===== src/rtl/sort_ctrl.sv =====
// Sequential bubble-sort controller: loads DEPTH words, sorts them in place with one
// shared ripple magnitude comparator (one compare/swap per clock), then streams them out.

module compare #(
  parameter int N = 8
) (
  input  logic [N-1:0] a,
  input  logic [N-1:0] b,
  output logic         g,
  output logic         l
);
  // Ripple from LSB upward: a higher bit that differs overrides the lower-bit verdict.
  logic [N:0] gc, lc;
  assign gc[0] = 1'b0;
  assign lc[0] = 1'b0;
  generate
    for (genvar i = 0; i < N; i++) begin : g_bit
      assign gc[i+1] = (a[i] & ~b[i]) | (~(a[i] ^ b[i]) & gc[i]);
      assign lc[i+1] = (~a[i] & b[i]) | (~(a[i] ^ b[i]) & lc[i]);
    end
  endgenerate
  assign g = gc[N];
  assign l = lc[N];
endmodule

module sort_ctrl #(
  parameter int N     = 8,
  parameter int DEPTH = 4
) (
  input  logic         clk,
  input  logic         rst,
  input  logic         clear,
  input  logic         desc,
  input  logic         in_valid,
  output logic         in_ready,
  input  logic [N-1:0] in_data,
  output logic         out_valid,
  input  logic         out_ready,
  output logic [N-1:0] out_data,
  output logic         out_last,
  output logic         busy
);
  localparam int IW = $clog2(DEPTH);
  localparam logic [IW-1:0] LAST = IW'(DEPTH - 1);
  localparam logic [IW-1:0] PEND = IW'(DEPTH - 2);

  typedef enum logic [1:0] {LOAD, SORT, DRAIN} state_t;

  state_t                   state, state_nxt;
  logic [DEPTH-1:0][N-1:0]  mem, mem_nxt;
  logic [IW-1:0]            idx, idx_nxt;
  logic [IW-1:0]            j, j_nxt, jp1;
  logic [IW-1:0]            pass_q, pass_nxt;
  logic                     swapped, swapped_nxt;
  logic                     desc_q, desc_nxt;
  logic                     cmp_g, cmp_l, do_swap;

  assign jp1 = j + IW'(1);

  compare #(.N(N)) u_cmp (
    .a (mem[j]),
    .b (mem[jp1]),
    .g (cmp_g),
    .l (cmp_l)
  );

  assign in_ready = (state == LOAD);
  assign busy     = (state == SORT);

  always_comb begin
    state_nxt   = state;
    mem_nxt     = mem;
    idx_nxt     = idx;
    j_nxt       = j;
    pass_nxt    = pass_q;
    swapped_nxt = swapped;
    desc_nxt    = desc_q;
    do_swap     = 1'b0;
    case (state)
      LOAD: begin
        if (in_valid) begin
          mem_nxt[idx] = in_data;
          if (idx == '0) desc_nxt = desc;
          if (idx == LAST) begin
            state_nxt   = SORT;
            idx_nxt     = '0;
            j_nxt       = '0;
            pass_nxt    = '0;
            swapped_nxt = 1'b0;
          end else begin
            idx_nxt = idx + 1'b1;
          end
        end
      end
      SORT: begin
        // Equal words never swap, which keeps the sort stable.
        do_swap = desc_q ? cmp_l : cmp_g;
        if (do_swap) begin
          mem_nxt[j]   = mem[jp1];
          mem_nxt[jp1] = mem[j];
        end
        if (j == PEND) begin
          if (!(swapped | do_swap) || pass_q == PEND) begin
            state_nxt = DRAIN;
            idx_nxt   = '0;
          end else begin
            pass_nxt    = pass_q + 1'b1;
            j_nxt       = '0;
            swapped_nxt = 1'b0;
          end
        end else begin
          j_nxt       = j + 1'b1;
          swapped_nxt = swapped | do_swap;
        end
      end
      DRAIN: begin
        if (out_ready) begin
          if (idx == LAST) begin
            state_nxt = LOAD;
            idx_nxt   = '0;
          end else begin
            idx_nxt = idx + 1'b1;
          end
        end
      end
      default: state_nxt = LOAD;
    endcase
    // Abort wins over any handshake in the same cycle: nothing is written or latched.
    if (clear) begin
      state_nxt   = LOAD;
      mem_nxt     = mem;
      desc_nxt    = desc_q;
      idx_nxt     = '0;
      j_nxt       = '0;
      pass_nxt    = '0;
      swapped_nxt = 1'b0;
    end
  end

  always_ff @(posedge clk or posedge rst) begin
    if (rst) begin
      state     <= LOAD;
      mem       <= '0;
      idx       <= '0;
      j         <= '0;
      pass_q    <= '0;
      swapped   <= 1'b0;
      desc_q    <= 1'b0;
      out_valid <= 1'b0;
      out_data  <= '0;
      out_last  <= 1'b0;
    end else begin
      state     <= state_nxt;
      mem       <= mem_nxt;
      idx       <= idx_nxt;
      j         <= j_nxt;
      pass_q    <= pass_nxt;
      swapped   <= swapped_nxt;
      desc_q    <= desc_nxt;
      // Output word is registered from the post-swap array so DRAIN starts with valid data.
      out_valid <= (state_nxt == DRAIN);
      out_data  <= (state_nxt == DRAIN) ? mem_nxt[idx_nxt] : '0;
      out_last  <= (state_nxt == DRAIN) && (idx_nxt == LAST);
    end
  end

endmodule


===== config.mk =====
export PLATFORM = ihp-sg13g2
export DESIGN_NAME = sort_ctrl
export DESIGN_NICKNAME = d
export VERILOG_FILES = /design/src/rtl/sort_ctrl.sv
export SDC_FILE = /design/constraint.sdc
export NUM_CORES = 1
export LEC_CHECK = 0
export ABC_AREA = 1
export BUFFER_PORTS_ARGS = -buffer_cell sg13g2_buf_2
export CELL_PAD_IN_SITES_DETAIL_PLACEMENT = 1
export CELL_PAD_IN_SITES_GLOBAL_PLACEMENT = 1
export CORE_ASPECT_RATIO = 1.1
export CORE_MARGIN = 20
export CORE_UTILIZATION = 34
export CTS_CLUSTER_SIZE = 5
export DETAILED_ROUTE_END_ITERATION = 16
export PLACE_DENSITY = 0.68
export SLEW_MARGIN = 20
export SYNTH_ARGS = -nofsm -noshare
export SYNTH_HDL_FRONTEND = slang
export SYNTH_HIERARCHICAL = 1
export SYNTH_SLANG_ARGS = --single-unit

===== constraint.sdc =====
create_clock -name clk -period 5.4 [get_ports clk]
set_clock_uncertainty 0.15 [all_clocks]
set_input_delay 0.81 -clock clk [delete_from_list [all_inputs] [get_ports clk]]
set_output_delay 0.81 -clock clk [all_outputs]
set_load 0.03 [all_outputs]

== Word level (Yosys, flattened, before mapping) ==
Index checks and enable logic that the tools add are counted.
Word-level totals
  bits in read-only memories: 0
  bits in latches: 0
  flip-flop bits (word level): 52
  RAM bits: 0
  memories kept: 0
  input bits: 14
  word-level logic and storage cells: 175
Cells by class
  equality and inequality tests: 12
  bitwise gates (word level): 76
  reduce and logical (&&, ||, !) cells: 12
  order comparisons: 7
  div/mod/pow operators: 0
  mux-type cells: 52
  add/subtract/negate cells: 3
  multiply operators: 0
  shift operators: 0
Operator list (count)
  bitwise mux 32 bit: 3
  two-way mux 32 bit: 3
  case mux 32 bit (2 select lines): 1
  two-way mux 8 bit: 7
  binary-select mux 8 bit (select 2 bit): 3
  demux 8 bit (select 2 bit): 3
  two-way mux 2 bit: 21
  bitwise AND 1 bit: 30
  NOT 1 bit: 24
  OR 1 bit: 15
  equality test 2 bit (second input constant): 6
  less-than comparator 2 x 3 -> 1 bit (second input constant): 4
  case mux 2 bit (3 select lines): 2
  case mux 2 bit (2 select lines): 2
  AND reduction 4 bit: 2
  XOR 1 bit: 7
  adder 2 x 1 -> 2 bit (second input constant): 3
  greater-or-equal comparator 2 x 1 -> 1 bit (second input constant): 3
  two-way mux 1 bit: 6
  != test 3 x 2 -> 1 bit (second input constant): 2
  != test 3 bit (second input constant): 2
  AND reduction 5 bit: 1
  logical AND 1 bit: 4
  zero test 2 bit: 2
  other kinds (6): 6

== Logic depth before layout (Yosys ltp) ==
Gate-level depths: netlist (run 1).
  depth in word-level cells: 30
  depth in mapped cells: 29
  depth with buffers taken out: 28

== By module ==
Netlist (run 1), hierarchy kept.
By module, submodules not included
  sort_ctrl: cells an instance 520, instances 1, area each 6243.2 um2
  compare: cells an instance 50, instances 1, area each 464.3 um2

== Worst setup path before layout (run 1) ==
OpenSTA, ideal clock, no wires.
  path kind: register -> register
  from: register j[0]
  to: register out_data[2]
  arrival: 2043 ps
  period minus slack after synthesis: 2318 ps
  stages on the path, launching flop included: 29
  path slack: 3082 ps
  buffers on the path: 2
  data required time: 5125 ps
  path through: dfrbpq_1 -> inv_1 -> nor2_1 -> inv_1 -> buf_4 -> nor2_1 -> nor2_1 -> nand3b_1 -> inv_4 -> nor2_2 -> nor2_2 -> nand2_2 -> nand2_2 -> nand2_2 -> nand2_2 -> nand2_2 -> a21oi_2 -> nand2_1 -> nand2_1 -> inv_2 -> nor2_2 -> inv_4 -> o21ai_1 -> buf_2 -> nor2_1 -> nor3_2 -> nand2_1 -> nand3_1 -> a21oi_1
On the way
  longest elaborated chain between the ends: 30
RTL lines
  from (decl): RTL line 52  | logic [IW-1:0] j, j_nxt, jp1;
  from (signal assigned): RTL line 156  | j <= j_nxt;
  adder 2 x 1 -> 2 bit: RTL line 58  | assign jp1 = j + IW'(1);
  binary-select mux 8 bit (select 2 bit): RTL line 62  | .b (mem[jp1]),
  two-way mux 8 bit (not written as such): RTL line 62
  XOR 1 bit: RTL line 19  | assign lc[i+1] = (~a[i] & b[i]) | (~(a[i] ^ b[i]) & lc[i]);
  NOT 1 bit: RTL line 19
  bitwise AND 1 bit: RTL line 19
  OR 1 bit: RTL line 19
  bitwise AND 1 bit: RTL line 19
  [... 11 more ...]
  named net cmp_l: RTL line 56  | logic cmp_g, cmp_l, do_swap;
  [... 3 more ...]
  logical OR 1 bit: RTL line 103  | if (!(swapped | do_swap) || pass_q == PEND) begin
  two-way mux 2 bit: RTL line 103
  two-way mux 2 bit: RTL line 102  | if (j == PEND) begin
  case mux 2 bit (3 select lines): RTL line 79  | case (state)
  two-way mux 2 bit: RTL line 129  | if (clear) begin
  binary-select mux 8 bit (select 2 bit): RTL line 162  | out_data <= (state_nxt == DRAIN) ? mem_nxt[idx_nxt] : '0;
  two-way mux 8 bit (not written as such): RTL line 162
  two-way mux 8 bit *: RTL line 162
  to (signal assigned): RTL line 162
  to (decl): RTL line 39  | output logic [N-1:0] out_data,
The timed path passes the listed nets; every way through them passes the cells marked *. The select of a mux whose other input is x is not followed.
A chain may end at the register's enable or synchronous reset.

== Worst setup path after layout (run 1) ==
  from: register j[1]
  to: register out_data[4]
On the way
  longest elaborated chain between the ends: 30
RTL lines
  adder 2 x 1 -> 2 bit: RTL line 58
  binary-select mux 8 bit (select 2 bit): RTL line 62
  two-way mux 8 bit (not written as such): RTL line 62
  XOR 1 bit / NOT 1 bit (equally long branches): RTL line 18  | assign gc[i+1] = (a[i] & ~b[i]) | (~(a[i] ^ b[i]) & gc[i]);
  NOT 1 bit / bitwise AND 1 bit (equally long branches): RTL line 18
  bitwise AND 1 bit: RTL line 18
  OR 1 bit: RTL line 18
  bitwise AND 1 bit: RTL line 18
  [... 11 more ...]
  named net cmp_g: RTL line 56
  [... 3 more ...]
  logical OR 1 bit: RTL line 103
  two-way mux 2 bit: RTL line 103
  two-way mux 2 bit: RTL line 102
  case mux 2 bit (3 select lines): RTL line 79
  two-way mux 2 bit: RTL line 129
  binary-select mux 8 bit (select 2 bit): RTL line 162
  two-way mux 8 bit (not written as such): RTL line 162
  two-way mux 8 bit *: RTL line 162
Marked as above.

==> flow_metrics.tcl, run 1 <==
set metrics [dict create \
    status "finished clean" \
    critPathArrivalTime_ns 3.37 \
    peakVddDrop_uv 939 \
    n_antenna_cell 0 \
    worstPathRequired_ns 5.30 \
    finalSetupTns_ns 0 \
    first_iter_violations 180 \
    ys.flop_type "dfrbpq_1" \
    hold_viol_final 0 \
    maxCapViolCount 0 \
    seq_area_um2 2500 \
    hold_buffers 0 \
    totalWireLength_mm 18.3 \
    cpMaxStageDelayCell "o21ai_1" \
    tightest_slew_ns 0.640 \
    ys_warn_count 4 \
    syn_inst 570 \
    slowest_delay_ns 0.50 \
    clk_path_buf_depth 2 \
    synthXorXnorAreaFrac_pct 0 \
    synth_compound_area_share_pct 12.7 \
    powerDensity_nw_per_um2 147 \
    slew_headroom_pct 74.5 \
    crit_top_cell "nand2_1" \
    synth.cell_area_um2 6710 \
    synthMuxAreaShare_pct 0 \
    post-place-ws_ns 1.98 \
    cts_buffers 9 \
    worstPathMaxFanout 8 \
    n_tap_cell 0 \
    setup_viol 0 \
    path_clk_slew_ns 0.03 \
    rows 38 \
    fanout_violations 0 \
    grt_usage_pct 7.76 \
    postRouteAntennaNets 0 \
    grt_pass1_vias 3954 \
    cp_cell_sequence "nand2_1, inv_1, buf_1, nand2_1, nand3_1, inv_2, nor2_2, a21oi_1, nand2_2, nand2_2, nand2_2, nand2_2, a21oi_2, nand2_1, nand2_1, inv_2, nor2_2, inv_4, o21ai_1, nor2_1, nor3_2, nand2_1, nand3_1, a21oi_1" \
    drv_slew 0 \
    crit_path_start_kind "flop" \
    nFillCells 1521 \
    grt_max_degree 9 \
    p_leak_uw 0.699 \
    min_period_ns 3.47 \
    io_pins 26 \
    start_util_pct 35.0 \
    finalCritPeriodShare_pct 64.3 \
    synth-seq-cells 51 \
    synth_comb_area_leader "simple AND/OR/NAND/NOR gates" \
    cts_resized 0 \
    core-area_um2 19200 \
    dieArea_um2 32600 \
    place_hpwl_mm 14.2 \
    vias_per_cell 6.16 \
    wl_per_cell_um 29.4 \
    fmax_ghz 0.288 \
    via_count 3846 \
    area_delta_synth_final_pct 7.65 \
    drive_gt1_share_pct 12.8 \
    die_h_um 187 \
    cts_setup_buffers 0 \
    hp-class "flop to flop" \
    numPortBuffers 25 \
    antenna_found_initial 0 \
    mostFrequentLayoutCells "119 x nand2_1, 99 x inv_1, 87 x nor2_1" \
    critPathTopFamily "simple AND/OR/NAND/NOR gates" \
    grt_setup_unrepaired "no" \
    cts_tree "built" \
    cts.sinks 51 \
    drc 0 \
    crit_type "flop to flop" \
    yosysUniqueCellTypes 27 \
    synth_simple_gate_area_share_pct 39.2 \
    synth_nets 584 \
    setup_ws_ns 1.93 \
    multiInputGateArea_um2 3480 \
    worst-path-buf-inv 5 \
    dr.pass1.iters 4 \
    mostFrequentLayoutCell "nand2_1" \
    clockRootBuffer "buf_8" \
    syn_avg_cell_area_um2 11.8 \
    ys_seq_area_share_pct 37.2 \
    h-tree-depth 3 \
    endpoint_kind "flop" \
    die_w_um 174 \
    grt-ovfl-total 0 \
    grt_first_pass_wirelength_mm 28.2 \
    place.gp.congestion 0.481 \
    nets 635 \
    insertion_delay_ns 0.19 \
]
## path summary, 6_finish.rpt
path                       startpoint          end  slack [ns]  depth (start not counted)
hold reg to reg               swapped      swapped        0.16                          2
max in group asynchronous         rst       desc_q        3.48                          5
hold / removal                swapped      swapped        0.16                          2
setup reg to reg                 j[1]  out_data[4]        1.93                         24
min in group asynchronous         rst  out_data[3]        0.78                          2
setup / recovery                 j[1]  out_data[4]        1.93                         24
## sequential cells by signal (all words and copies together), names as in the netlist
name and cells:
mem 32, swapped 1, out_data 8, out_valid 1
idx 2, state 1, desc_q 1, out_last 1
j 2, pass_q 2
## stage by stage
step	hold slack [ns]	total power (uW)	std cells	utilization (%)	area, um^2
after floorplan	0.119	765	570	-	6710
after global placement	0.161	828	610	36.4	6980
after detailed placement	0.151	834	610	36.4	6980
after CTS	0.162	1070	624	37.7	7220
after global routing	0.190	1110	624	37.7	7220
final	0.158	1060	624	37.7	7220
## area by class of cell
class / instances / share of cell area, %
multi-input cells: 405 / 48.2
flip-flops and latches: 51 / 34.6
inverters: 102 / 8.04
repair buffers: 52 / 5.85
clock buffers: 9 / 2.94
clock inverters: 5 / 0.377
## synth_stat cells, types with 4 or more instances
cell type | n | area share [%]
o21ai_1 | 34 | 4.6
nor2b_1 | 4 | 0.54
nor2_2 | 13 | 2.1
nand4_1 | 6 | 0.97
inv_1 | 94 | 7.6
a22oi_1 | 9 | 1.5
nand2_2 | 15 | 2.4
nand2b_1 | 14 | 1.9
buf_1 | 5 | 0.54
a21oi_1 | 36 | 4.9
nand3_1 | 43 | 5.8
inv_2 | 5 | 0.54
nand2_1 | 119 | 13
nor3_2 | 7 | 1.7
dfrbpq_1 | 51 | 37
nor2_1 | 87 | 9.4
a21o_1 | 6 | 1.1
## report_power, final
group	internal [uW]	switching (uW)	total [uW]
clock	126	104	230
sequential	581	22.2	603
combinational	77.5	151	229
total	784	277	1060
## per-layer routing
layer	global-route usage, %	wire [um]
Metal2	20.2	9700
Metal3	11.4	7640
Metal4	0.549	994
Metal5	0	0
## cells by family after synthesis
family,Yosys count
AO/OA/AOI/OAI,88
buffers and inverters,114
flip-flops,51
AND/OR/NAND/NOR,317
## tightest hold or removal path, delay by kind of cell, from the launching register on
family          cells  cell delay, ns
compound gates      1            0.06
buf+inv             1            0.05
flops               1            0.17
No activity file was read; power rests on OpenSTA's default activity.
==> run 2: changes to the inputs <==
--- a/config.mk
+++ b/config.mk
@@ -14,7 +14,7 @@
 export CORE_UTILIZATION = 34
 export CTS_CLUSTER_SIZE = 5
 export DETAILED_ROUTE_END_ITERATION = 16
-export PLACE_DENSITY = 0.68
+export PLACE_DENSITY = 0.7
 export SLEW_MARGIN = 20
 export SYNTH_ARGS = -nofsm -noshare
 export SYNTH_HDL_FRONTEND = slang
==> constraint.sdc (replaced) <==
create_clock -name clk -period 2.9 [get_ports clk]
set_clock_uncertainty 0.15 [all_clocks]
set_input_delay 0.435 -clock clk [delete_from_list [all_inputs] [get_ports clk]]
set_output_delay 0.435 -clock clk [all_outputs]
set_load 0.03 [all_outputs]
==> flow_metrics.tcl, run 2 (same netlist as run 1, synthesis figures left out) <==
set metrics [dict create \
    status "finished clean" \
    cts_buffers 9 \
    nFillCells 1487 \
    drv_slew 0 \
    io_pins 26 \
    fmax_ghz 0.371 \
    min_period_ns 2.70 \
    mostFrequentLayoutCells "117 x nand2_1, 97 x inv_1, 86 x nor2_1" \
    n_tap_cell 0 \
    clockRootBuffer "buf_8" \
    fanout_violations 0 \
    hold_buffers 0 \
    reg2reg_slack_ns 0.20 \
    dieArea_um2 32600 \
    drive_gt1_share_pct 15.0 \
    tightest_slew_ns 0.493 \
    critPathArrivalTime_ns 2.59 \
    grt_max_degree 9 \
    regMostFlops "mem" \
    p_leak_uw 0.690 \
    powerDensity_nw_per_um2 268 \
    p_switching_uw 518 \
    die_w_um 174 \
    core-area_um2 19200 \
    crit_path_start_kind "flop" \
    drc 0 \
    cpMaxStageDelayCell "dfrbpq_1" \
    worst-path-buf-inv 8 \
    r2r_end "out_data[3]" \
    grt_pass1_vias 3966 \
    crit_top_cell "nor2_1" \
    whs_ns 0.145 \
    largest_register_ffs 32 \
    place_hpwl_mm 14.3 \
    setup_viol 0 \
    setup_ws_ns 0.205 \
    clk_path_buf_depth 2 \
    place.gp.congestion 0.487 \
    hp-class "flop to flop" \
    endpoint_kind "flop" \
    r2r-start "j[0]" \
    worstPathMaxFanout 6 \
    dr.pass1.iters 4 \
    slew_headroom_pct 80.4 \
    totalWireLength_mm 18.3 \
    seq_area_um2 2500 \
    pwr-share-clk_pct 21.3 \
    dpl_cell_area_um2 7070 \
    final_area_um2 7460 \
    finalCritPeriodShare_pct 92.9 \
    worstHoldStart "swapped" \
    cts_tree "built" \
    r2r_cells 26 \
    die_h_um 187 \
    numPortBuffers 25 \
    nets 657 \
    grt_setup_unrepaired "yes" \
    wl_per_cell_um 28.3 \
    mostFrequentLayoutCell "nand2_1" \
    postRouteAntennaNets 0 \
    hold_viol_final 0 \
    grt-ovfl-total 0 \
    area_delta_synth_final_pct 11.2 \
    via_count 3864 \
    finalPower_uw 2000 \
    seq_power_share_pct 56.0 \
    switching_share_pct 25.9 \
    first_iter_violations 186 \
    rows 38 \
    insertion_delay_ns 0.18 \
    internal_power_uw 1480 \
    post-place-ws_ns -0.0350 \
    largestRegisters "mem x32, out_data x8" \
    n_antenna_cell 0 \
    holdPathEnd "swapped" \
    p_comb_share_pct 22.7 \
    peakVddDrop_uv 2660 \
    critPathLaunch "j[0]" \
    hold_depth 2 \
    vias_per_cell 5.98 \
    antenna_found_initial 0 \
    crit_type "flop to flop" \
    cts.sinks 51 \
    worstPathRequired_ns 2.80 \
    maxCapViolCount 0 \
    slowest_delay_ns 0.22 \
    critPathTopFamily "simple AND/OR/NAND/NOR gates" \
    grt_usage_pct 7.69 \
    h-tree-depth 3 \
    start_util_pct 35.0 \
    fin_util_pct 38.9 \
    path_clk_slew_ns 0.03 \
    multiInputGateArea_um2 3490 \
    grt_first_pass_wirelength_mm 28.1 \
]
## run 2: cell count changes in the layout (fill, tap and decap cells not counted), sizes merged
cell | before | now
buf | 61 | 83
## run 2: per-stage QoR
step                instances  setup TNS, ns
floorplan                 570              0
global placement          619              0
detailed placement        619        -0.0761
CTS                       633              0
global route              646        -0.0736
finish                    646              0
## run 2: area by class of cell
cell class / instances / share of cell area, %
Timing Repair Buffer: 74 / 8.66
Clock inverter: 5 / 0.365
Multi-Input combinational cell: 405 / 46.8
Sequential cell: 51 / 33.5
Inverter: 102 / 7.83
Clock buffer: 9 / 2.85
## run 2: power groups by stage
stage	registers (uW)	logic, uW	clock network [uW]
4_1_cts	1120	437	437
3_5_place_dp	1130	433	0
2_1_floorplan	1120	307	0
5_1_grt	1120	508	464
6_report	1120	454	427
3_3_place_gp	1130	422	0
## run 2: how the worst max path moves through the flow
stage | to | cells past startpoint
floorplan | out_data[2] | 28
global placement | out_data[1] | 25
detailed placement | out_data[1] | 26
CTS | out_data[1] | 26
global route | out_data[3] | 28
finish | out_data[3] | 26
## run 2: worst min-delay path, stage by stage, from the launching register on
cell	delay [ns]
dfrbpq_1	0.17
inv_1	0.04
a21oi_1	0.05
## run 2: repair_timing
| action | CTS | global route |
|---|---|---|
| hold endpoints to repair | 0 | 0 |
| endpoints found under the setup margin | 5 | 9 |
| setup buffers | 0 | 13 |
| cloned | 0 | 0 |
| pin swaps | 0 | 7 |
| gates resized for setup | 1 | 8 |
## run 2: per-layer routing
layer / track usage, % / vias up / wire (um)
Metal5: 0 / - / 17
Metal3: 11.4 / 66 / 7610
Metal4: 0 / 2 / 429
Metal1: - / 1984 / -
Metal2: 20.3 / 1812 / 10200
==> run 3: changes to the inputs <==
--- a/config.mk
+++ b/config.mk
@@ -18,5 +18,4 @@
 export SLEW_MARGIN = 20
 export SYNTH_ARGS = -nofsm -noshare
 export SYNTH_HDL_FRONTEND = slang
-export SYNTH_HIERARCHICAL = 1
 export SYNTH_SLANG_ARGS = --single-unit
==> flow_metrics.tcl, run 3 <==
set metrics [dict create \
    cts_buffers 9 \
    insertion_delay_ns 0.18 \
    clk_path_buf_depth 2 \
    cts_tree "built" \
    place.gp.congestion 0.514 \
    synth_nets 724 \
    die_h_um 202 \
    yosysTopAreaCellShare_pct 30.8 \
    synth-seq-cells 51 \
    hp-class "flop to flop" \
    dp_cells 757 \
    synthMuxAreaShare_pct 0 \
    worstHoldStart "desc_q" \
    core-area_um2 23300 \
    rows 42 \
    fanout_violations 0 \
    hold_buffers 0 \
    h-tree-depth 3 \
    hold_viol_final 0 \
    r2r_end "out_data[4]" \
    place_hpwl_mm 18.6 \
    worstPathMaxFanout 8 \
    ys_seq_area_share_pct 30.8 \
    worstPathRequired_ns 2.81 \
    area_delta_synth_final_pct 5.34 \
    synth_compound_area_share_pct 21.0 \
    r2r_cells 22 \
    holdPathEnd "desc_q" \
    dieArea_um2 37900 \
    setup_ws_ns 0.266 \
    synth_most_common_cell "nand2_1" \
    grt_first_pass_wirelength_mm 34.7 \
    critPathArrivalTime_ns 2.54 \
    nets 785 \
    top_layer "Metal5" \
    setup_viol 0 \
    reg2reg_slack_ns 0.27 \
    clockRootBuffer "buf_8" \
    synthTopCellsByArea "dfrbpq_1 31%, nand2_1 12%, a21oi_1 8.9%" \
    status "finished clean" \
    powerDensity_nw_per_um2 305 \
    n_tap_cell 0 \
    slew_headroom_pct 83.9 \
    syn_avg_cell_area_um2 11.4 \
    metal2_length_mm 11.2 \
    io_pins 26 \
    r2r-start "j[0]" \
    drv_slew 0 \
    synthXorXnorAreaFrac_pct 0.536 \
    synth_area_leader_cell "dfrbpq_1" \
    finalCritPeriodShare_pct 90.8 \
    totalWireLength_mm 22.2 \
    crit_type "flop to flop" \
    mostFrequentLayoutCells "133 x nand2_1, 95 x inv_1, 94 x nor2_1" \
    synth.cell_area_um2 8120 \
    grt-ovfl-total 0 \
    first_iter_violations 274 \
    grt_usage_pct 7.83 \
    ys_warn_count 1 \
    path_clk_slew_ns 0.03 \
    syn_inst 710 \
    numPortBuffers 25 \
    wl_per_cell_um 28.7 \
    peakVddDrop_uv 10800 \
    tightest_slew_ns 0.404 \
    hold_depth 2 \
    drc 0 \
    maxCapViolCount 0 \
    fin_util_pct 36.7 \
    via_count 5110 \
    die_w_um 187 \
    postRouteAntennaNets 0 \
    yosysUniqueCellTypes 30 \
    ys_top_cells_by_count "134 x nand2_1, 94 x nor2_1, 90 x inv_1" \
    start_util_pct 34.8 \
    p_leak_uw 0.868 \
    dr_wl_metal3_mm 10.0 \
    ys.flop_type "dfrbpq_1" \
    post-place-ws_ns 0.147 \
    grt_max_degree 9 \
    min_period_ns 2.63 \
    regMostFlops "mem" \
    grt_pass1_vias 5287 \
    metal4RoutedLength_um 912 \
    vias_per_cell 6.60 \
    synth_comb_area_leader "simple AND/OR/NAND/NOR gates" \
    largestRegisters "mem x32, out_data x8" \
    n_antenna_cell 0 \
    endpoint_kind "flop" \
    antenna_found_initial 0 \
    crit_path_start_kind "flop" \
    finalPower_uw 2610 \
    mostFrequentLayoutCell "nand2_1" \
    synth_simple_gate_area_share_pct 34.7 \
    dr.pass1.iters 4 \
    largest_register_ffs 32 \
    grt_setup_unrepaired "yes" \
    drive_gt1_share_pct 9.82 \
    fmax_ghz 0.380 \
    fin_cells 774 \
    cts.sinks 51 \
]
-- run 3: cell count changes after synthesis, moves of 6 or more --
cell	previous run	this run
nor3_2	7	1
buf_1	5	21
a21oi_1	36	80
a221oi_1	0	14
nand3_1	43	69
nand4_1	6	0
nand2_1	119	134
nand2b_1	14	6
o21ai_1	34	66
nor2_1	87	94
a22oi_1	9	15
-- run 3: report_power, final --
part	internal (uW)	switching, uW
registers	1130	108
clock network	234	185
logic	315	637
-- run 3: what timing repair did --
| item | 4_1_cts | 5_1_grt |
|---|---|---|
| resized for setup | 0 | 7 |
| setup buffers | 0 | 3 |
| endpoints found under the setup margin | 0 | 11 |
-- run 3: final cells by class --
class                           instances  area, um^2
Clock inverter                          5        27.2
Fill cell                            1842       14800
Sequential cell                        51        2500
Timing Repair Buffer                   90         711
Clock buffer                            9         212
Inverter                               95         533
Multi-Input combinational cell        524        4570
-- run 3: metal layers --
metal	vias up	track usage, %
Metal5	-	0
Metal4	10	0.0586
Metal3	168	12.4
Metal2	2427	19.7
Metal1	2505	-
-- run 3: metrics by stage --
| stage | TNS, ns | hold WS, ns | instance area (um^2) |
|---|---|---|---|
| 2_1_floorplan | 0 | 0.139 | 8120 |
| 3_3_place_gp | 0 | 0.159 | 8280 |
| 3_5_place_dp | 0 | 0.169 | 8280 |
| 4_1_cts | 0 | 0.178 | 8520 |
| 5_1_grt | -0.00252 | 0.189 | 8550 |
| 6_report | 0 | 0.172 | 8550 |
-- run 3: cell families after synthesis --
logic type / count (synthesis)
compound gates: 176
xor+xnor: 3
buf+inv: 135
flops: 51
simple gates: 345
-- run 3: how the worst max path moves through the flow --
stage,start,end,slack (ns)
after floorplan,j[1],out_data[6],0.71
after global placement,j[0],out_data[4],0.23
after detailed placement,j[0],out_data[4],0.15
after CTS,j[0],out_data[4],0.13
after global routing,j[1],out_data[4],-0.003
final,j[0],out_data[4],0.27
-- run 3: worst max-delay path: stages, from the launching register on --
cell,delay [ns]
dfrbpq_2,0.25
inv_4,0.06
nand2_2,0.09
buf_1,0.16
nor2_1,0.06
or4_1,0.23
nor2_1,0.08
nor2_1,0.06
nand2_1,0.05
nand2_1,0.05
nand2_1,0.05
nand2_2,0.12
nand2_2,0.10
buf_2,0.14
buf_2,0.12
buf_1,0.16
a21oi_1,0.10
o21ai_1,0.06
nand2_1,0.08
a22oi_1,0.14
nand2_1,0.09
nand2_1,0.05
a21oi_1,0.06
